The PDK used here is ASAP7 with modified .lib files: the timing, capacitance and power values were changed, while the .lef, .gds and wire RC files are unchanged. All results below are for the modified .lib, and differ from what the original PDK gives.

## src/rtl/dds_wave_synth.sv

```systemverilog
// Single-clock DDS waveform synth: phase accumulator with octave shift, quarter-wave sine,
// triangle, square and saw outputs, debounced waveform select applied only at a phase wrap.
module dds_wave_synth #(
  parameter int PHASE_W   = 24,
  parameter int TUNE_W    = 16,
  parameter int OUT_W     = 8,
  parameter int LUT_AW    = 6,
  parameter int DB_CYCLES = 50000
) (
  input  logic              clk,
  input  logic              rst,
  input  logic              en,
  input  logic [TUNE_W-1:0] tune,
  input  logic [1:0]        octave,
  input  logic              sel,
  output logic [OUT_W-1:0]  wav,
  output logic [1:0]        wave_id,
  output logic              cycle_start
);

  localparam int TOP_W = (OUT_W + 1 > LUT_AW + 2) ? OUT_W + 1 : LUT_AW + 2;
  localparam int CNT_W = (DB_CYCLES > 2) ? $clog2(DB_CYCLES) : 1;
  localparam logic [CNT_W-1:0] DB_LAST = CNT_W'(DB_CYCLES - 1);
  localparam logic [OUT_W-1:0] MID     = {1'b1, {(OUT_W-1){1'b0}}};

  // Elaboration-time sine table entry: round((2^(OUT_W-1)-1) * sin(pi/2 * (k+0.5) / 2^LUT_AW))
  function automatic int sine_q(input int k);
    real x;
    real term;
    real s;
    x    = 1.5707963267948966 * (real'(k) + 0.5) / (2.0 ** LUT_AW);
    term = x;
    s    = x;
    for (int n = 1; n < 12; n++) begin
      term = -term * x * x / real'((2 * n) * (2 * n + 1));
      s    = s + term;
    end
    return $rtoi(s * ((2.0 ** (OUT_W - 1)) - 1.0) + 0.5);
  endfunction

  logic [OUT_W-1:0] sine_lut [2**LUT_AW];
  for (genvar k = 0; k < 2**LUT_AW; k++) begin : g_lut
    localparam int QV = sine_q(k);
    assign sine_lut[k] = OUT_W'(QV);
  end

  logic [PHASE_W-1:0] phase;
  logic               carry;
  logic [PHASE_W-1:0] inc;
  logic [PHASE_W:0]   sum;
  logic               wrap;

  assign inc  = {{(PHASE_W-TUNE_W){1'b0}}, tune} << octave;
  assign sum  = {1'b0, phase} + {1'b0, inc};
  assign wrap = en & sum[PHASE_W];

  always_ff @(posedge clk or negedge rst) begin
    if (!rst) begin
      phase <= '0;
      carry <= 1'b0;
    end else if (en) begin
      {carry, phase} <= sum;
    end else begin
      carry <= 1'b0;
    end
  end

  logic             sel_s1;
  logic             sel_s2;
  logic             sel_stable;
  logic [CNT_W-1:0] db_cnt;
  logic             press;

  assign press = (sel_s2 != sel_stable) && (db_cnt == DB_LAST) && sel_s2;

  always_ff @(posedge clk or negedge rst) begin
    if (!rst) begin
      sel_s1     <= 1'b0;
      sel_s2     <= 1'b0;
      sel_stable <= 1'b0;
      db_cnt     <= '0;
    end else begin
      sel_s1 <= sel;
      sel_s2 <= sel_s1;
      if (sel_s2 == sel_stable) begin
        db_cnt <= '0;
      end else if (db_cnt == DB_LAST) begin
        db_cnt     <= '0;
        sel_stable <= sel_s2;
      end else begin
        db_cnt <= db_cnt + 1'b1;
      end
    end
  end

  logic [1:0] pending_sel;
  logic [1:0] active_sel;

  // With no audio playing (frozen or zero increment) the switch cannot glitch, so apply at once
  always_ff @(posedge clk or negedge rst) begin
    if (!rst) begin
      pending_sel <= 2'd0;
      active_sel  <= 2'd0;
    end else begin
      pending_sel <= pending_sel + 2'(press);
      if (!en || (inc == '0) || wrap)
        active_sel <= pending_sel;
    end
  end

  assign wave_id = active_sel;

  // ---- stage 1: capture phase top bits, waveform and wrap flag ----
  logic [TOP_W-1:0] top_p1;
  logic [1:0]       sel_p1;
  logic             carry_p1;

  always_ff @(posedge clk or negedge rst) begin
    if (!rst) begin
      top_p1   <= '0;
      sel_p1   <= 2'd0;
      carry_p1 <= 1'b0;
    end else begin
      top_p1   <= phase[PHASE_W-1 -: TOP_W];
      sel_p1   <= active_sel;
      carry_p1 <= carry;
    end
  end

  logic [1:0]        quad_p1;
  logic [LUT_AW-1:0] idx_p1;
  logic [LUT_AW-1:0] lut_addr_p1;
  logic [OUT_W-1:0]  q_p1;
  logic [OUT_W-1:0]  tri_r_p1;
  logic [OUT_W-1:0]  sample_p1;

  assign quad_p1     = top_p1[TOP_W-1 -: 2];
  assign idx_p1      = top_p1[TOP_W-3 -: LUT_AW];
  assign lut_addr_p1 = quad_p1[0] ? ~idx_p1 : idx_p1;
  assign q_p1        = sine_lut[lut_addr_p1];
  assign tri_r_p1    = top_p1[TOP_W-2 -: OUT_W];

  always_comb begin
    sample_p1 = MID;
    case (sel_p1)
      2'd0:    sample_p1 = quad_p1[1] ? (MID - 1'b1 - q_p1) : (MID + q_p1);
      2'd1:    sample_p1 = top_p1[TOP_W-1] ? ~tri_r_p1 : tri_r_p1;
      2'd2:    sample_p1 = top_p1[TOP_W-1] ? '0 : '1;
      default: sample_p1 = top_p1[TOP_W-1 -: OUT_W];
    endcase
  end

  // ---- stage 2: registered DAC sample and period strobe ----
  always_ff @(posedge clk or negedge rst) begin
    if (!rst) begin
      wav         <= MID;
      cycle_start <= 1'b0;
    end else begin
      wav         <= sample_p1;
      cycle_start <= carry_p1;
    end
  end

endmodule

```

## config.mk

```make
export PLATFORM = asap7
export DESIGN_NAME = dds_wave_synth
export DESIGN_NICKNAME = d
export VERILOG_FILES = /design/src/rtl/dds_wave_synth.sv
export SDC_FILE = /design/constraint.sdc
export NUM_CORES = 1
export LEC_CHECK = 0
export ABC_AREA = 1
export ABC_CLOCK_PERIOD_IN_PS = 300
export BUFFER_PORTS_ARGS = -buffer_cell BUFx2_ASAP7_75t_R
export CAP_MARGIN = 20
export CORE_MARGIN = 3
export CORE_UTILIZATION = 63
export CORNER = TC
export DETAILED_ROUTE_END_ITERATION = 10
export PLACE_DENSITY_LB_ADDON = 0.05
export RECOVER_POWER = 25
export SKIP_LAST_GASP = 1
export SLEW_MARGIN = 40
export SYNTH_ARGS = -nofsm -noshare
export SYNTH_HDL_FRONTEND = slang
export SYNTH_SLANG_ARGS = --single-unit
export TC_NLDM_LIB_FILES = /design/modified/asap7sc7p5t_AO_RVT_TT_nldm_211120.lib /design/modified/asap7sc7p5t_INVBUF_RVT_TT_nldm_220122.lib /design/modified/asap7sc7p5t_OA_RVT_TT_nldm_211120.lib /design/modified/asap7sc7p5t_SIMPLE_RVT_TT_nldm_211120.lib /design/modified/asap7sc7p5t_SEQ_RVT_TT_nldm_220123.lib
```

## constraint.sdc

```tcl
# times in ps, capacitances in fF
create_clock -name clk -period 300 [get_ports clk]
set_input_delay 30 -clock clk [delete_from_list [all_inputs] [get_ports clk]]
set_output_delay 30 -clock clk [all_outputs]
set_load 5 [all_outputs]
```

## asap7_excerpts/config.mk

```make
# Excerpt of asap7/config.mk
# The design's config.mk overrides what is set with ?=.
export DONT_USE_CELLS          = *x1p*_ASAP7* *xp*_ASAP7*
export DONT_USE_CELLS          += SDF* ICG*
export IO_PLACER_H             ?= M4
export IO_PLACER_V             ?= M5
export PLACE_DENSITY ?= 0.60
export MIN_ROUTING_LAYER       ?= M2
export MIN_CLK_ROUTING_LAYER   ?= M4
export MAX_ROUTING_LAYER       ?= M7
```

## asap7_excerpts/tech.lef

```lef
# Excerpt of asap7/lef/asap7_tech_1x_201209.lef
LAYER M2
  TYPE ROUTING ;
  DIRECTION HORIZONTAL ;
  WIDTH 0.018 ;
  PITCH 0.045 0.036 ;
END M2
LAYER M3
  TYPE ROUTING ;
  DIRECTION VERTICAL ;
  PITCH 0.036 ;
  WIDTH 0.018 ;
END M3
LAYER M4
  TYPE ROUTING ;
  DIRECTION HORIZONTAL ;
  PITCH 0.048 ;
  WIDTH 0.024 ;
END M4
LAYER M5
  TYPE ROUTING ;
  DIRECTION VERTICAL ;
  PITCH 0.048 ;
  WIDTH 0.024 ;
END M5
LAYER M6
  TYPE ROUTING ;
  DIRECTION HORIZONTAL ;
  PITCH 0.064 ;
  WIDTH 0.032 ;
END M6
LAYER M7
  TYPE ROUTING ;
  DIRECTION VERTICAL ;
  PITCH 0.064 ;
  WIDTH 0.032 ;
  TYPE ROUTING ;
  DIRECTION VERTICAL ;
END M7
# Excerpt of asap7/lef/asap7sc7p5t_28_R_1x_220121a.lef
SITE asap7sc7p5t
  CLASS CORE ;
  SIZE 0.054 BY 0.270 ;
END asap7sc7p5t
```

## asap7_excerpts/setRC.tcl

```tcl
# Excerpt of asap7/setRC.tcl
# Resistance in kohm and capacitance in fF, per um of wire. Final timing uses extracted values instead.
set_layer_rc -layer M2 -resistance 4.62311E-02 -capacitance 1.84542E-01
set_layer_rc -layer M3 -resistance 3.63251E-02 -capacitance 1.53955E-01
set_layer_rc -layer M4 -resistance 2.03083E-02 -capacitance 1.89434E-01
set_layer_rc -layer M5 -resistance 1.93005E-02 -capacitance 1.71593E-01
set_layer_rc -layer M6 -resistance 1.18619E-02 -capacitance 1.76146E-01
set_layer_rc -layer M7 -resistance 1.25311E-02 -capacitance 1.47030E-01
set_wire_rc -signal -resistance 3.23151E-02 -capacitance 1.73323E-01
set_wire_rc -clock -resistance 5.13971E-02 -capacitance 1.44549E-01
```

## asap7_excerpts/modified/cells.lib

```liberty
/* modified .lib (not the original values) */
/* Excerpt of the modified library that the flow read. Cells: for some kinds of gate, the type with
   the most instances after synthesis of run 1. Some cells of the worst setup path after synthesis
   of run 1 are included. Some of that path's arcs have their delay table, with only the index
   points near the path's slews and loads. Of an arc's conditions, only those that set its delay on
   the path are kept. The other tables are samples, cut to their first index points. Units and
   nominal conditions, the same in each file, are given once. Everything else is left out. */
/* /design/modified/asap7sc7p5t_AO_RVT_TT_nldm_211120.lib (modified) */
library (asap7sc7p5t_AO_RVT_TT_nldm_211120) {
  delay_model : table_lookup;
  capacitive_load_unit (1,ff);
  leakage_power_unit : "1pW";
  time_unit : "1ps";
  voltage_unit : "1V";
  nom_voltage : 0.7;
  lu_table_template (delay_template_7x7_x1) {
    variable_1 : input_net_transition;
    variable_2 : total_output_net_capacitance;
  }
  cell (AO21x1_ASAP7_75t_R) {
    area : 0.08748;
    leakage_power () {
      value : 178.36;
    }
    pin (Y) {
      direction : output;
      function : "(A1 * A2) + (B)";
      timing () {
        related_pin : "A1";
        timing_sense : positive_unate;
        timing_type : combinational;
        cell_rise (delay_template_7x7_x1) {
          index_1 ("5, 10, 20");
          index_2 ("0.72, 1.44, 2.88");
          values ( \
            "16.1554, 19.3262, 25.0881", \
            "17.2288, 20.3982, 26.1547", \
            "19.2007, 22.3734, 28.1416" \
          );
        }
      }
    }
    pin (A1) {
      direction : input;
      capacitance : 0.528224;
    }
    pin (A2) {
      direction : input;
      capacitance : 0.541519;
    }
    pin (B) {
      direction : input;
      capacitance : 0.5422;
    }
  }
}
/* /design/modified/asap7sc7p5t_INVBUF_RVT_TT_nldm_220122.lib (modified) */
library (asap7sc7p5t_INVBUF_RVT_TT_nldm_211120) {
  lu_table_template (delay_template_7x7_x1) {
    variable_1 : input_net_transition;
    variable_2 : total_output_net_capacitance;
  }
  cell (BUFx2_ASAP7_75t_R) {
    area : 0.0729;
    leakage_power () {
      value : 129.605;
    }
    pin (Y) {
      direction : output;
      function : "A";
    }
    pin (A) {
      direction : input;
      capacitance : 0.443452;
    }
  }
  cell (BUFx6f_ASAP7_75t_R) {
    area : 0.1458;
    pin (Y) {
      direction : output;
      function : "A";
      timing () {
        related_pin : "A";
        timing_sense : positive_unate;
        timing_type : combinational;
        cell_rise (delay_template_7x7_x1) {
          index_1 ("10, 20");
          index_2 ("11.52, 23.04, 46.08");
          values ( \
            "12.9332, 17.3833, 26.0789", \
            "14.7689, 19.2151, 27.8632" \
          );
        }
      }
    }
    pin (A) {
      direction : input;
      capacitance : 0.998382;
    }
  }
  cell (INVx1_ASAP7_75t_R) {
    area : 0.04374;
    leakage_power () {
      value : 78.273;
    }
    pin (Y) {
      direction : output;
      function : "!A";
      timing () {
        related_pin : "A";
        timing_sense : negative_unate;
        timing_type : combinational;
        cell_rise (delay_template_7x7_x1) {
          index_1 ("5, 10, 20, 40");
          index_2 ("0.72, 1.44, 2.88");
          values ( \
            "5.66386, 8.06982, 12.7719", \
            "7.13348, 9.52504, 14.1966", \
            "9.50642, 12.5203, 17.355", \
            "12.8657, 16.9729, 23.1536" \
          );
        }
      }
    }
    pin (A) {
      direction : input;
      capacitance : 0.539337;
    }
  }
}
/* /design/modified/asap7sc7p5t_OA_RVT_TT_nldm_211120.lib (modified) */
library (asap7sc7p5t_OA_RVT_TT_nldm_211120) {
  lu_table_template (delay_template_7x7_x1) {
    variable_1 : input_net_transition;
    variable_2 : total_output_net_capacitance;
  }
  power_lut_template (power_template_7x7_x1) {
    variable_1 : input_transition_time;
    variable_2 : total_output_net_capacitance;
  }
  cell (OAI21x1_ASAP7_75t_R) {
    area : 0.11664;
    leakage_power () {
      value : 225.537;
    }
    pin (Y) {
      direction : output;
      function : "(!A1 * !A2) + (!B)";
      timing () {
        related_pin : "A2";
        timing_sense : negative_unate;
        timing_type : combinational;
        cell_fall (delay_template_7x7_x1) {
          index_1 ("5, 10");
          index_2 ("0.72, 1.44, 2.88");
          values ( \
            "4.842, 6.11671, 8.6354", \
            "5.58173, 6.86732, 9.39955" \
          );
        }
      }
      internal_power () {
        related_pin : "B";
        when : "(!A1 * A2)";
        rise_power (power_template_7x7_x1) {
          index_1 ("5, 10, 20");
          index_2 ("0.72, 1.44, 2.88");
          values ( \
            "0.360417, 0.364288, 0.370508", \
            "0.349919, 0.35693, 0.359478", \
            "0.345356, 0.347405, 0.355488" \
          );
        }
      }
    }
    pin (A1) {
      direction : input;
      capacitance : 1.25701;
    }
    pin (A2) {
      direction : input;
      capacitance : 1.07632;
    }
    pin (B) {
      direction : input;
      capacitance : 1.41328;
    }
  }
}
/* /design/modified/asap7sc7p5t_SIMPLE_RVT_TT_nldm_211120.lib (modified) */
library (asap7sc7p5t_SIMPLE_RVT_TT_nldm_211120) {
  lu_table_template (delay_template_7x7_x1) {
    variable_1 : input_net_transition;
    variable_2 : total_output_net_capacitance;
  }
  power_lut_template (power_template_7x7_x1) {
    variable_1 : input_transition_time;
    variable_2 : total_output_net_capacitance;
  }
  cell (AND2x2_ASAP7_75t_R) {
    area : 0.08748;
    leakage_power () {
      value : 220.185;
    }
    pin (Y) {
      direction : output;
      function : "(A * B)";
    }
    pin (A) {
      direction : input;
      capacitance : 0.468826;
    }
    pin (B) {
      direction : input;
      capacitance : 0.510532;
    }
  }
  cell (AND3x1_ASAP7_75t_R) {
    area : 0.08748;
    pin (Y) {
      direction : output;
      function : "(A * B * C)";
      timing () {
        related_pin : "B";
        timing_sense : positive_unate;
        timing_type : combinational;
        cell_rise (delay_template_7x7_x1) {
          index_1 ("5, 10, 20");
          index_2 ("0.72, 1.44");
          values ( \
            "12.3969, 14.4213", \
            "13.0141, 15.0332", \
            "14.2354, 16.243" \
          );
        }
      }
    }
    pin (A) {
      direction : input;
      capacitance : 0.572062;
    }
    pin (B) {
      direction : input;
      capacitance : 0.536425;
    }
    pin (C) {
      direction : input;
      capacitance : 0.535721;
    }
  }
  cell (FAx1_ASAP7_75t_R) {
    area : 0.20412;
    pin (CON) {
      direction : output;
      function : "(!A * !B) + (!A * !CI) + (!B * !CI)";
      timing () {
        related_pin : "CI";
        timing_sense : negative_unate;
        timing_type : combinational;
        when : "(A * !B)";
        cell_fall (delay_template_7x7_x1) {
          index_1 ("10, 20");
          index_2 ("0.72, 1.44");
          values ( \
            "9.94203, 12.6427", \
            "11.8977, 14.6154" \
          );
        }
      }
    }
    pin (SN) {
      direction : output;
      function : "(A * B * !CI) + (A * !B * CI) + (!A * B * CI) + (!A * !B * !CI)";
    }
    pin (A) {
      direction : input;
      capacitance : 1.57119;
    }
    pin (B) {
      direction : input;
      capacitance : 1.71717;
    }
    pin (CI) {
      direction : input;
      capacitance : 1.28524;
    }
  }
  cell (MAJx2_ASAP7_75t_R) {
    area : 0.13122;
    leakage_power () {
      value : 192.708;
    }
    pin (Y) {
      direction : output;
      function : "(A * B) + (A * C) + (B * C)";
    }
    pin (A) {
      direction : input;
      capacitance : 0.513951;
    }
    pin (B) {
      direction : input;
      capacitance : 0.969831;
    }
    pin (C) {
      direction : input;
      capacitance : 0.824749;
    }
  }
  cell (NAND2x1_ASAP7_75t_R) {
    area : 0.08748;
    leakage_power () {
      value : 114.957;
    }
    pin (Y) {
      direction : output;
      function : "(!A) + (!B)";
      timing () {
        related_pin : "B";
        timing_sense : negative_unate;
        timing_type : combinational;
        cell_fall (delay_template_7x7_x1) {
          index_1 ("5, 10, 20");
          index_2 ("0.72, 1.44");
          values ( \
            "6.19618, 8.22678", \
            "7.73654, 9.76077", \
            "9.70501, 12.4534" \
          );
        }
      }
    }
    pin (A) {
      direction : input;
      capacitance : 0.782245;
    }
    pin (B) {
      direction : input;
      capacitance : 0.782361;
    }
  }
  cell (NOR2x1_ASAP7_75t_R) {
    area : 0.08748;
    leakage_power () {
      value : 149.354;
    }
    pin (Y) {
      direction : output;
      function : "(!A * !B)";
      timing () {
        related_pin : "B";
        timing_sense : negative_unate;
        timing_type : combinational;
        cell_fall (delay_template_7x7_x1) {
          index_1 ("10, 20");
          index_2 ("0.72, 1.44, 2.88");
          values ( \
            "6.43323, 8.19461, 11.6758", \
            "8.29429, 10.5322, 14.1056" \
          );
        }
      }
      internal_power () {
        related_pin : "B";
        rise_power (power_template_7x7_x1) {
          index_1 ("5, 10, 20");
          index_2 ("0.72, 1.44");
          values ( \
            "0.328437, 0.334873", \
            "0.318024, 0.327928", \
            "0.310874, 0.316152" \
          );
        }
      }
    }
    pin (A) {
      direction : input;
      capacitance : 0.881197;
    }
    pin (B) {
      direction : input;
      capacitance : 0.895118;
    }
  }
  cell (OR3x1_ASAP7_75t_R) {
    area : 0.08748;
    leakage_power () {
      value : 166.949;
    }
    pin (Y) {
      direction : output;
      function : "(A) + (B) + (C)";
      timing () {
        related_pin : "A";
        timing_sense : positive_unate;
        timing_type : combinational;
        cell_rise (delay_template_7x7_x1) {
          index_1 ("5, 10");
          index_2 ("0.72, 1.44");
          values ( \
            "7.18454, 8.8371", \
            "8.08942, 9.73885" \
          );
        }
      }
    }
    pin (A) {
      direction : input;
      capacitance : 0.561934;
    }
    pin (B) {
      direction : input;
      capacitance : 0.525409;
    }
    pin (C) {
      direction : input;
      capacitance : 0.525681;
    }
  }
  cell (TIEHIx1_ASAP7_75t_R) {
    area : 0.04374;
    leakage_power () {
      value : 0.911906;
    }
    pin (H) {
      direction : output;
      function : "1";
    }
  }
  cell (XOR2x2_ASAP7_75t_R) {
    area : 0.16038;
    leakage_power () {
      value : 351.764;
    }
    pin (Y) {
      direction : output;
      function : "(A * !B) + (!A * B)";
      timing () {
        related_pin : "A";
        timing_sense : positive_unate;
        timing_type : combinational;
        when : "!B";
        cell_rise (delay_template_7x7_x1) {
          index_1 ("5, 10, 20");
          index_2 ("1.44, 2.88");
          values ( \
            "16.5741, 19.385", \
            "17.442, 20.251", \
            "19.0514, 21.8472" \
          );
        }
      }
    }
    pin (A) {
      direction : input;
      capacitance : 0.810337;
    }
    pin (B) {
      direction : input;
      capacitance : 0.855387;
    }
  }
}
/* /design/modified/asap7sc7p5t_SEQ_RVT_TT_nldm_220123.lib (modified) */
library (asap7sc7p5t_SEQ_RVT_TT_nldm_220123) {
  lu_table_template (delay_template_7x7) {
    variable_1 : input_net_transition;
    variable_2 : total_output_net_capacitance;
  }
  power_lut_template (passive_power_template_7x1) {
    variable_1 : input_transition_time;
  }
  cell (DFFASRHQNx1_ASAP7_75t_R) {
    area : 0.37908;
    leakage_power () {
      value : 320.296;
    }
    pin (QN) {
      direction : output;
      function : "IQN";
      timing () {
        related_pin : "CLK";
        timing_sense : non_unate;
        timing_type : rising_edge;
        cell_rise (delay_template_7x7) {
          index_1 ("5, 10, 20");
          index_2 ("0.72, 1.44, 2.88");
          values ( \
            "36.4131, 40.0955, 46.1511", \
            "37.6376, 41.3189, 47.3786", \
            "40.0199, 43.7135, 49.7667" \
          );
        }
      }
    }
    pin (CLK) {
      direction : input;
      capacitance : 0.486044;
      internal_power () {
        when : "(!D * !RESETN * !SETN * !QN)";
        rise_power (passive_power_template_7x1) {
          index_1 ("5, 10, 20");
          values ( \
            "0.309736, 0.306365, 0.300704" \
          );
        }
      }
    }
    pin (D) {
      direction : input;
      capacitance : 0.589763;
    }
    pin (RESETN) {
      direction : input;
      capacitance : 0.776779;
    }
    pin (SETN) {
      direction : input;
      capacitance : 1.13342;
    }
    ff (IQN,IQNN) {
      clear : "!SETN";
      clocked_on : "CLK";
      next_state : "!D";
      preset : "!RESETN";
    }
  }
}
```

# results with the modified .lib
; Yosys cells after proc, flatten, opt, wreduce, memory -nomap -nowiden
; Memories as Yosys holds them, arrays and structs flattened.
; Cells that the tools add are included.
[totals]
word_cells = 49
rom_bits = 512
input_bits = 22
ramBits = 0
regBits = 69
n_memories = 1
latchBits = 0
[classes]
muxes = 10
magnitude_cmp = 1
shift = 1
bitwise_logic = 5
addsub = 5
reduce_logical = 8
multipliers = 0
eq_ne = 5
n_div = 0
[memory_table]
columns = name, words, width, rd, rd_clocked_by_memory_dff, wr, line_no
row1 = (no name shown), 64, 8, 1, 0, 0, 140  ; assign q_p1 = sine_lut[lut_addr_p1];
[op_table]
columns = cell, n
row1 = two-way mux 8 bit, 5
row2 = two-way mux 16 bit, 2
row3 = adder 24 x 24 -> 25 bit, 1
row4 = zero test 24 bit, 1
row5 = case mux 8 bit (3 select lines), 1
row6 = << shifter 16 x 2 -> 24 bit, 1
row7 = adder 16 x 1 -> 16 bit (second input constant), 1
row8 = equality test 16 bit (second input constant), 1
row9 = adder 8 bit (first input constant), 1
row10 = inverter 8 bit, 1
row11 = subtractor 7 x 8 -> 8 bit (first input constant), 1
row12 = greater-or-equal comparator 7 bit (second input constant), 1
row13 = inverter 6 -> 7 bit, 1
row14 = two-way mux 6 bit, 1
row15 = inverter 6 bit, 1
row16 = adder 2 x 1 -> 2 bit, 1
row17 = equality test 2 x 1 -> 1 bit (second input constant), 1
row18 = equality test 2 bit (second input constant), 1
row19 = logical AND 1 bit, 2
row20 = zero test 2 bit, 1
row21 = logical OR 1 bit, 2
row22 = AND reduction 2 bit, 1
row23 = bitwise AND 1 bit, 1
row24 = equality test 1 bit, 1
row25 = other kinds (4), 4

; Depth between registers and ports, before layout
; Gate-level depths: netlist of run 1.
[logic_depth]
ltp_word = 9
mapped_depth = 17
mapped_depth_nobuf = 15

; Least setup slack after synthesis of run 1
; No wires, ideal clock.
[synth_path]
path_type = input to register
start = input port octave[1]
end = register active_sel[0] (netlist: wave_id[0])
arrival_time_ps = 211.9
slack_ps = 75.0
stages = 17
cell_sequence = BUFx6f -> INVx5 -> BUFx6f -> AND3x1 -> NAND2x1 -> INVx1 -> FAx1 -> INVx1 -> AND3x1 -> OAI21x1 -> INVx1 -> AND3x4 -> OAI21x1 -> AND2x4 -> OAI21x1 -> NOR2x1 -> NOR2x2
[synth_between]
elab_chain_len = 4
[synth_lines]
columns = item, line_no
row1 = from (decl), 14  ; input logic [1:0] octave,
row2 = << shifter 16 x 2 -> 24 bit (*), 53  ; assign inc = {{(PHASE_W-TUNE_W){1'b0}}, tune} << octave;
row3 = adder 24 x 24 -> 25 bit or zero test 24 bit (tied branches), "54, 106"
row4 = bitwise AND 1 bit or logical OR 1 bit (tied branches), "55, 106"
row5 = logical OR 1 bit (*), 106  ; if (!en || (inc == '0) || wrap)
row6 = to (signal assigned), 107  ; active_sel <= pending_sel;
row7 = to (decl), 97  ; logic [1:0] active_sel;
; Every way passes the cells marked *; elsewhere a longest branch is shown, timed or not.
; A chain may end at the register's enable or synchronous reset.

; Worst setup path in the final report of run 1
[layout_path]
start = register top_p1[7]
end = register wav[5]
[layout_between]
elab_chain_len = 8
[layout_lines]
columns = item, line_no
row1 = from (decl), 114  ; logic [TOP_W-1:0] top_p1;
row2 = from (signal assigned), 124  ; top_p1 <= phase[PHASE_W-1 -: TOP_W];
row3 = two-way mux 6 bit (*), 139  ; assign lut_addr_p1 = quad_p1[0] ? ~idx_p1 : idx_p1;
row4 = inverter 6 -> 7 bit (not written as such) (*), 140
row5 = memory (64 x 8 bit) (*), n/a
row6 = two-way mux 8 bit (not written as such) (*) (2 in a row), 140
row7 = adder 8 bit or subtractor 7 x 8 -> 8 bit (tied branches), 146  ; 2'd0: sample_p1 = quad_p1[1] ? (MID - 1'b1 - q_p1) : (MID + q_p1);
row8 = two-way mux 8 bit (*), 146
row9 = case mux 8 bit (3 select lines) (*), 145  ; case (sel_p1)
row10 = net sample_p1[5], 135  ; logic [OUT_W-1:0] sample_p1;
row11 = to (signal assigned), 159  ; wav <= sample_p1;
row12 = to (decl), 16  ; output logic [OUT_W-1:0] wav,
; Mark *: on every way through the listed nets, which the timed path passes. The rest lies on a longest branch. The select of a mux whose other input is x is not followed.

; Cells and area after synthesis of run 1, for the excerpt's cell types
[synth_cells_by_type]
columns = cell_type, n, total_area_um2
row1 = INVx1, 119, 5.205
row2 = OAI21x1, 89, 10.381
row3 = NOR2x1, 83, 7.261
row4 = AND2x2, 72, 6.299
row5 = DFFASRHQNx1, 69, 26.157
row6 = AND3x1, 58, 5.074
row7 = NAND2x1, 51, 4.461
row8 = XOR2x2, 25, 4.010
row9 = AO21x1, 22, 1.925
row10 = OR3x1, 15, 1.312
row11 = BUFx2, 10, 0.729
row12 = BUFx6f, 5, 0.729
row13 = MAJx2, 3, 0.394
row14 = FAx1, 1, 0.204
row15 = TIEHIx1, 1, 0.044
row16 = other types (26), 131, 16.854
row17 = all cells, 754, 91.038

; Slew, load and delay along the worst setup path after synthesis of run 1
; No wires, ideal clock.
[synth_launch]
path_type = input to register
input_arrival_ps = 30.0
[synth_path_arcs]
columns = cell_type, arc, edges, input_slew_ps, fanout, load_fF, cell_delay_ps
row1 = BUFx6f, A -> Y, fall -> fall, 0.0, 10, 8.14, 10.0
row2 = INVx5, A -> Y, fall -> rise, 7.8, 10, 9.35, 10.2
row3 = BUFx6f, A -> Y, rise -> rise, 15.4, 10, 13.23, 14.6
row4 = AND3x1, B -> Y, rise -> rise, 13.3, 2, 1.29, 15.0
row5 = NAND2x1, B -> Y, rise -> fall, 9.5, 2, 1.10, 8.7
row6 = INVx1, A -> Y, fall -> rise, 10.5, 1, 1.28, 9.2
row7 = FAx1, CI -> CON, rise -> fall, 11.8, 2, 1.39, 12.8
row8 = INVx1, A -> Y, fall -> rise, 19.7, 1, 0.54, 8.7
row9 = AND3x1, B -> Y, rise -> rise, 9.2, 1, 1.08, 13.9
row10 = OAI21x1, A2 -> Y, rise -> fall, 8.6, 3, 2.35, 8.3
row11 = INVx1, A -> Y, fall -> rise, 12.6, 2, 1.47, 10.4
row12 = AND3x4, A -> Y, rise -> rise, 13.4, 2, 2.11, 14.4
row13 = OAI21x1, A1 -> Y, rise -> fall, 6.9, 1, 0.96, 5.4
row14 = AND2x4, B -> Y, fall -> fall, 7.7, 3, 2.86, 10.4
row15 = OAI21x1, A2 -> Y, fall -> rise, 5.3, 4, 2.81, 11.3
row16 = NOR2x1, B -> Y, rise -> fall, 19.5, 1, 1.70, 11.1
row17 = NOR2x2, A -> Y, fall -> rise, 18.1, 1, 0.59, 7.8
[synth_capture]
arrival_time_ps = 211.9
required_time_ps = 286.9
slack_ps = 75.0

# results with the modified .lib
==> flow_metrics.tcl, run 1 <==
set metrics [dict create \
    status "finished, final reports clean" \
    rsz0062_at_grt "no" \
    first_pass_iters 3 \
    grt_pass1_wl_um 2680 \
    critical_path.startpoint "top_p1[7]$_DFF_PN0_" \
    synth_compound_area_frac 0.205 \
    regToRegSetupSlack_ps 61 \
    clk_root_buffer_cell "BUFx4" \
    p_switching_uw 977 \
    fmax_mhz 4180 \
    path_clk_slew_ps 14 \
    synth_warnings 1 \
    dp_slack_ps 36.9 \
    synth_seq_cells 69 \
    synth_comb_area_leader "simple AND/OR/NAND/NOR gates" \
    required_ps 321 \
    setup_viol 0 \
    route.detailed.wl_per_inst_um 1.71 \
    finalHoldViolations 0 \
    tns_ps 0 \
    routed_wl_um 1610 \
    cp-end-kind "flip-flop" \
    synth_area_leaders "DFFASRHQNx1, OAI21x1, NOR2x1" \
    cts_max_path_buffers 2 \
    vdd_ir_drop_max_v 0.0137 \
    initial_core_util 0.654 \
    p_int_mw 1.29 \
    placementRows 43 \
    finClkSkew_ps 3.66 \
    cts_setup_buffers 0 \
    dieArea_sq_um 325 \
    fillCellCount 763 \
    ys_seq_area_frac 0.287 \
    r2r-start "top_p1[7]$_DFF_PN0_" \
    cts_tree "done" \
    synth_cell_type_count 41 \
    first_iter_violations 140 \
    startpoint_type "flip-flop" \
    fin_crit_ps 239 \
    dp_hpwl_um 1360 \
    antenna_cells 0 \
    placed_area_sq_um 97.0 \
    finalInstanceArea_sq_um 99.4 \
    vias 6174 \
    fp.dieW_um 18.0 \
    pwr-share-seq 0.218 \
    instances_no_fill 941 \
    h-tree-depth 3 \
    grt-ovfl-total 0 \
    synth_xor_area_frac 0.0815 \
    antenna_left 0 \
    synth_most_common_cell "INVx1" \
    grt_max_degree 47 \
    hold_slack_ps 3.83 \
    final_core_util 0.714 \
    power_frac_comb 0.694 \
    yosysTopAreaCellShare 0.287 \
    synth_area_sq_um 91.0 \
    worstSkewPairLatency_ps 35 \
    ios 33 \
    power_frac_clock 0.088 \
    p_sw_frac 0.431 \
    die_h_um 18.0 \
    power_density_mw_per_mm2 22800 \
    synth_ff_type "DFFASRHQNx1" \
    post-route-period-util 0.798 \
    cap_violations 0 \
    synth_top_cells_by_count "INVx1, OAI21x1, NOR2x1, AND2x2, DFFASRHQNx1" \
    leakagePower_nw 96.8 \
    layout_setup_ws_ps 60.7 \
    synthAdderAreaFrac 0.00657 \
    io_buffers 32 \
    avgSynthCellArea_sq_um 0.121 \
    synth.largest_area_cell "DFFASRHQNx1" \
    vias_per_cell 6.56 \
    areaGrowthSynthToFinish_pct 9.14 \
    synthSimpleGateAreaFrac 0.331 \
    layout-drive-gt1-share 0.268 \
    grt_busiest_layer "M2" \
    tightest_slew_ps 136 \
    slew_headroom 0.576 \
    drc_errors 0 \
    gp_congestion 0.523 \
    grt.m3_usage 0.129 \
    fin_nets 873 \
    syn_inst 754 \
    criticalPathCategory "flip-flop to flip-flop" \
    arrival_ps 260 \
    core_region_area_sq_um 139 \
    hp-class "input port to flip-flop" \
    globalRouteTotalUtil 0.0613 \
    placed_cells 924 \
    drv_slew 0 \
    async_reset_ff_frac 1.00 \
    m4_usage 0.0218 \
    cts_made_buffers 9 \
    cts.sinks 69 \
    design_power_total_mw 2.27 \
    grt_pass1_vias 5782 \
    crit_fanout 13 \
    m2_usage 0.134 \
    worstHoldStart "sel" \
]
[cell type report]
type / instances / area (sq um) / share of cell area
Tap cell: 86 / 2.51 / 0.0252
Timing Repair Buffer: 38 / 2.84 / 0.0286
Multi-Input combinational cell: 537 / 56.8 / 0.572
Inverter: 126 / 5.72 / 0.0575
Clock inverter: 5 / 1.18 / 0.0119
Tie cell: 69 / 3.02 / 0.0304
Sequential cell: 69 / 26.2 / 0.263
Clock buffer: 11 / 1.15 / 0.0116
[path summary, 6_finish.rpt]
| check | to | depth (start not counted) |
|---|---|---|
| worst min register to register | cycle_start$_DFF_PN0_ | 1 |
| worst max-delay path | wav[5]$_DFF_PN0_ | 8 |
| max in group asynchronous | sel_stable$_DFFE_PN0P_ | 2 |
| worst max register to register | wav[5]$_DFF_PN0_ | 8 |
| min in group asynchronous | db_cnt[5]$_DFF_PN0_ | 1 |
| worst min-delay path | sel_s1$_DFF_PN0_ | 2 |
[flip-flops by register name (all words and copies together), names as in the netlist, 2 cells and up]
| name | cells |
|---|---|
| top_p1 | 9 |
| pending_sel | 2 |
| sel_p1 | 2 |
| wav | 8 |
| wave_id | 2 |
| db_cnt | 16 |
| phase | 24 |
[cell usage in the layout (no fill, tap or decap), drive strengths merged]
cell,count
INV,128
NOR2,92
OAI21,89
AND2,86
DFFASRHQN,69
TIEHI,69
AND3,61
NAND2,52
BUF,49
XOR2,33
AO21,25
OA21,22
AOI21,17
OR3,15
XNOR2,12
OA211,7
AND5,5
AND4,4
OR4,3
MAJ,3
CKINVDC,3
AO32,2
OAI22,2
OA22,2
NOR3,2
AOI211,1
OR2,1
FA,1
[cell families after synthesis]
kind of cell,Yosys count
XOR/XNOR,45
adder cells (fa/ha/maj),4
other,1
AO/OA/AOI/OAI,167
buffers and inverters,147
flip-flops,69
AND/OR/NAND/NOR,321
[routing by layer]
| metal | routed length (um) | part of all wire |
|---|---|---|
| M3 | 835 | 0.52 |
| M6 | 0 | 0 |
| M7 | 0 | 0 |
| M5 | 24 | 0.015 |
| M4 | 159 | 0.099 |
| M2 | 585 | 0.36 |
[critical path, stage by stage, from the launching register on]
cell and delay (ps):
DFFASRHQNx1 62, XNOR2x2 41, INVx1 31, NAND2x1 27, AND2x2 14, INVx1 8
OA21x2 15, XOR2x2 19, OAI21x1 7
[power by group through the flow]
stage / combinational [mW] / sequential [mW] / clock (mW)
CTS: 1.57 / 0.493 / 0.203
global route: 1.64 / 0.500 / 0.213
global placement: 1.55 / 0.497 / 0
floorplan: 1.47 / 0.468 / 0
detailed placement: 1.57 / 0.498 / 0
finish: 1.57 / 0.494 / 0.200
[timing repair]
action	CTS	global route
hold buffers	1	0
endpoints found under the hold margin	1	0
gates resized for setup	0	0
endpoints found under the setup margin	0	0
No activity file was read; power rests on OpenSTA's default activity.
==> inputs of run 2 (changes only) <==
ABC_AREA = 0   (was 1)
ABC_CLOCK_PERIOD_IN_PS = 210   (was 300)
CORE_UTILIZATION = 57   (was 63)
clock period = 210 ps   (was 300 ps; I/O delays follow)
# results with the modified .lib
==> flow_metrics.tcl, run 2 <==
set metrics [dict create \
    status "finished with violations" \
    violations "setup timing" \
    globalRouteTotalUtil 0.0735 \
    ios 33 \
    largest-register "phase" \
    synth_ff_type "DFFASRHQNx1" \
    initial_core_util 0.594 \
    dr_wl_m4_um 228 \
    route.detailed.wl_per_inst_um 1.90 \
    placed_cells 1127 \
    whs_path_depth 3 \
    async_reset_ff_frac 1.00 \
    crit_fanout 7 \
    top_regs "phase: 24 flops, db_cnt: 16 flops, top_p1: 9 flops" \
    ys_seq_area_frac 0.276 \
    synth_area_sq_um 94.7 \
    path_clk_slew_ps 16 \
    rsz0062_at_grt "yes" \
    areaGrowthSynthToFinish_pct 32.3 \
    dieArea_sq_um 357 \
    vdd_ir_drop_max_v 0.0109 \
    fin_nets 1086 \
    hold_slack_ps 2.28 \
    dr_wl_m3_um 1190 \
    grt_max_degree 38 \
    layout-drive-gt1-share 0.522 \
    clk_root_buffer_cell "BUFx4" \
    criticalPathCategory "flip-flop to flip-flop" \
    cts_max_path_buffers 2 \
    layout_common_cells "BUFx3, OA21x2, DFFASRHQNx1, TIEHIx1, INVx1" \
    routed_wl_um 2210 \
    hold_end "sel_s1$_DFF_PN0_" \
    first_pass_iters 4 \
    slew_headroom 0.662 \
    synth_warnings 1 \
    tightest_slew_ps 108 \
    required_ps 240 \
    dp_slack_ps -35.8 \
    ff2ff_path_depth 10 \
    m2Wirelength_um 740 \
    reg2reg_to "wav[1]$_DFF_PN0_" \
    finClkSkew_ps 2.97 \
    io_buffers 32 \
    finalHoldViolations 0 \
    drc_errors 0 \
    placed_area_sq_um 121 \
    r2r-start "top_p1[1]$_DFF_PN0_" \
    synth_top_cells_by_count "OA21x2, INVx1, DFFASRHQNx1, NAND2x1, OA211x2" \
    layout_setup_ws_ps -26.3 \
    design_power_total_mw 4.10 \
    fp.dieW_um 18.9 \
    vias 8189 \
    synth_area_leaders "DFFASRHQNx1, OA21x2, OA211x2" \
    final_common_cell "BUFx3" \
    worstSkewPairLatency_ps 35 \
    gp_congestion 0.569 \
    cts.sinks 69 \
    placementRows 46 \
    grt_pass1_vias 7857 \
    cap_violations 0 \
    antenna_left 0 \
    synth.largest_area_cell "DFFASRHQNx1" \
    synth_most_common_cell "OA21x2" \
    startpoint_type "flip-flop" \
    die_h_um 18.9 \
    setup_viol 26 \
    fillCellCount 853 \
    finalInstanceArea_sq_um 125 \
    synth_cell_type_count 42 \
    final_core_util 0.785 \
    post-route-period-util 1.13 \
    regArea_sq_um 26.2 \
    first_iter_violations 144 \
    cts_made_buffers 9 \
    synth_seq_cells 69 \
    tns_ps -400 \
    yosysTopAreaCellShare 0.276 \
    arrival_ps 266 \
    cts_tree "done" \
    worstHoldStart "sel" \
    drv_slew 0 \
    fmax_mhz 4230 \
    grt-ovfl-total 0 \
    fin_crit_ps 236 \
    h-tree-depth 3 \
    regToRegSetupSlack_ps -26 \
    core_region_area_sq_um 160 \
    largest_reg_flops 24 \
    grt_pass1_wl_um 3580 \
    instances_no_fill 1160 \
    cp-end-kind "flip-flop" \
    avgSynthCellArea_sq_um 0.126 \
    hp-class "input port to flip-flop" \
    antenna_cells 0 \
    vias_per_cell 7.06 \
    multi_input_area_sq_um 62.2 \
    syn_inst 752 \
    leakagePower_nw 129 \
    power_density_mw_per_mm2 32700 \
    dp_hpwl_um 1780 \
]
## run 2: how the worst max path moves through the flow
| stage | to | start |
|---|---|---|
| after CTS | wav[1]$_DFF_PN0_ | top_p1[1]$_DFF_PN0_ |
| after global routing | wav[2]$_DFF_PN0_ | top_p1[1]$_DFF_PN0_ |
| after detailed placement | wave_id[1]$_DFFE_PN0P_ | octave[1] |
| after floorplan | wave_id[0]$_DFFE_PN0P_ | octave[1] |
| final | wav[1]$_DFF_PN0_ | top_p1[1]$_DFF_PN0_ |
| after global placement | phase[19]$_DFFE_PN0P_ | octave[1] |
## run 2: what timing repair did
item                                   4_1_cts  5_1_grt
hold buffers                                 2        1
gates cloned                                 1        0
setup buffers                               12        4
resized for setup                            7       10
setup endpoints to repair                   24       28
endpoints found under the hold margin        1        2
pin swaps                                   23       22
## run 2: critical path, stage by stage, from the launching register on
cell,delay [ps]
DFFASRHQNx1,41
BUFx6f,13
XOR2x2,19
AO32x1,28
AO21x1,22
AND2x2,11
AOI21x1,10
AO32x1,30
OAI21x1,7
AO32x1,28
AO21x1,22
## run 2: power by group
part	switching (mW)	internal (mW)	total (mW)	leakage, nW
sequential	0.0978	0.608	0.706	12.9
clock	0.162	0.151	0.313	2.64
combinational	1.26	1.83	3.09	113
total	1.52	2.59	4.10	129
## run 2: final cells by class
class / instances / share of cell area
well taps: 92 / 0.0214
tie cells: 69 / 0.0241
inverters: 73 / 0.0266
clock inverters: 4 / 0.00884
flip-flops and latches: 69 / 0.209
multi-input cells: 567 / 0.496
repair buffers: 274 / 0.203
clock buffers: 12 / 0.0113
## run 2: cells by family after synthesis
kind of cell | Yosys count | synth area share
AO/OA/AOI/OAI | 249 | 0.299
XOR/XNOR | 44 | 0.0753
adder cells (fa/ha/maj) | 8 | 0.0118
buffers and inverters | 115 | 0.0723
flip-flops | 69 | 0.276
other | 1 | 0.000462
AND/OR/NAND/NOR | 266 | 0.265
## run 2: routing by layer
metal  vias up  part of all wire  GRT usage
M1        3209                 -          -
M5           0             0.019     0.0153
M6           0                 0          0
M2        4492              0.34      0.147
M7           -                 0          0
M4          43              0.10     0.0236
M3         445              0.54      0.166
==> inputs of run 3 (changes only) <==
ABC_CLOCK_PERIOD_IN_PS = 291   (was 210)
CORE_UTILIZATION = 65   (was 57)
clock period = 291 ps   (was 210 ps; I/O delays follow)
# results with the modified .lib
==> flow_metrics.tcl, run 3 (synthesized netlist as in run 2, its figures left out) <==
set metrics [dict create \
    status "finished, final reports clean" \
    cp_slowest_cell "DFFASRHQNx1" \
    placementRows 43 \
    tns_ps 0 \
    antenna_cells 0 \
    layout_common_cells "OA21x2, INVx1, DFFASRHQNx1, TIEHIx1, NAND2x1" \
    cts_made_buffers 9 \
    largest-register "phase" \
    initial_core_util 0.678 \
    power_density_mw_per_mm2 22800 \
    p_int_mw 1.38 \
    finClkSkew_ps 3.67 \
    slew_headroom 0.571 \
    p_switching_uw 965 \
    arrival_ps 277 \
    criticalPathCategory "flip-flop to flip-flop" \
    fin_nets 863 \
    startpoint_type "flip-flop" \
    required_ps 312 \
    design_power_total_mw 2.35 \
    finalHoldViolations 0 \
    tightest_slew_ps 137 \
    cts.sinks 69 \
    path_clk_slew_ps 15 \
    cp_cell_sequence "INVx1 > NAND2x1 > NAND2x1 > AO221x1 > AO221x1 > AO32x1 > OA21x2 > OA22x2 > NAND2x1" \
    vias 7116 \
    hold_slack_ps 8.98 \
    power_frac_comb 0.685 \
    dp_hpwl_um 1460 \
    p_sw_frac 0.411 \
    vdd_ir_drop_max_v 0.0126 \
    vias_per_cell 7.64 \
    core_region_area_sq_um 140 \
    cpPeakStageDelay_ps 43 \
    grt-ovfl-total 0 \
    fp.dieW_um 18.1 \
    top_regs "phase: 24 flops, db_cnt: 16 flops, top_p1: 9 flops" \
    hp-class "input port to asynchronous set/reset pin" \
    h-tree-depth 3 \
    first_pass_iters 4 \
    dieArea_sq_um 327 \
    clk_root_buffer_cell "BUFx4" \
    layout-drive-gt1-share 0.381 \
    routed_wl_um 1830 \
    final_core_util 0.738 \
    first_iter_violations 386 \
    worstSkewPairLatency_ps 35 \
    ios 33 \
    route.detailed.wl_per_inst_um 1.97 \
    post-route-period-util 0.881 \
    cts_tree "done" \
    antenna_left 0 \
    fillCellCount 785 \
    instances_no_fill 931 \
    largest_reg_flops 24 \
    drv_slew 0 \
    die_h_um 18.1 \
    areaGrowthSynthToFinish_pct 8.97 \
    power_frac_clock 0.087 \
    rsz0062_at_grt "no" \
    placed_cells 913 \
    grt_pass1_vias 6337 \
    cp-end-kind "flip-flop" \
    io_buffers 32 \
    setup_viol 0 \
    gp_congestion 0.548 \
    leakagePower_nw 99.1 \
    grt_pass1_wl_um 2990 \
    cts_max_path_buffers 2 \
    fin_crit_ps 256 \
    final_common_cell "OA21x2" \
    crit_fanout 7 \
    grt_max_degree 45 \
    cap_violations 0 \
    crit_top_cell "NAND2x1" \
    fmax_mhz 3900 \
    drc_errors 0 \
    pwr-share-seq 0.228 \
    globalRouteTotalUtil 0.0677 \
]
[run 3: metrics by stage]
step	area (sq um)	setup WS [ps]
after global routing	103	30.0
after detailed placement	101	14.7
final	103	34.8
after global placement	101	19.9
after CTS	103	34.7
after floorplan	97.7	0.599
[run 3: path summary, 6_finish.rpt]
check	cells after the start	end	slack [ps]	start
max	9	wav[2]$_DFF_PN0_	35	top_p1[3]$_DFF_PN0_
min	1	db_cnt[3]$_DFF_PN0_	9	rst
max reg2reg	9	wav[2]$_DFF_PN0_	35	top_p1[3]$_DFF_PN0_
min reg2reg	1	cycle_start$_DFF_PN0_	31	carry_p1$_DFF_PN0_
max in group asynchronous	2	pending_sel[0]$_DFF_PN0_	223	rst
min in group clk	3	sel_s1$_DFF_PN0_	11	sel
[run 3: layer usage]
layer / routed length (um) / global-route usage / share of wire
M2: 655 / 0.148 / 0.36
M3: 957 / 0.143 / 0.52
M4: 201 / 0.0242 / 0.11
M5: 19 / 0.0106 / 0.010
M6: 0 / 0 / 0
M7: 0 / 0 / 0
[run 3: cell type report]
class / instances / area (sq um) / share of cell area
tap: 86 / 2.51 / 0.0243
tie: 69 / 3.02 / 0.0292
inverter: 73 / 3.25 / 0.0315
clock buffer: 11 / 1.15 / 0.0112
timing repair buffer: 51 / 4.08 / 0.0395
sequential: 69 / 26.2 / 0.253
clock inverter: 5 / 1.39 / 0.0134
multi-input combinational: 567 / 61.7 / 0.598
[run 3: worst max-delay path: cells and delay by family (launching register included)]
kind / cells / cell delay, ps
AOI/OAI and AO/OA: 5 / 121
and+or+nand+nor: 3 / 54
DFF: 1 / 43
buffers and inverters: 1 / 25
[run 3: power by group through the flow]
stage          Clock (mW)  Combinational, mW  Sequential, mW
2_1_floorplan           0               1.47           0.513
3_3_place_gp            0               1.58           0.539
3_5_place_dp            0               1.60           0.540
4_1_cts             0.205               1.60           0.536
5_1_grt             0.216               1.67           0.543
6_report            0.204               1.61           0.536
[run 3: timing repair]
item                                    in CTS  in global routing
hold buffers                                 1                  1
resized for setup                            0                  0
setup buffers                                0                  0
endpoints found under the setup margin       0                  0
endpoints found under the hold margin        1                  1
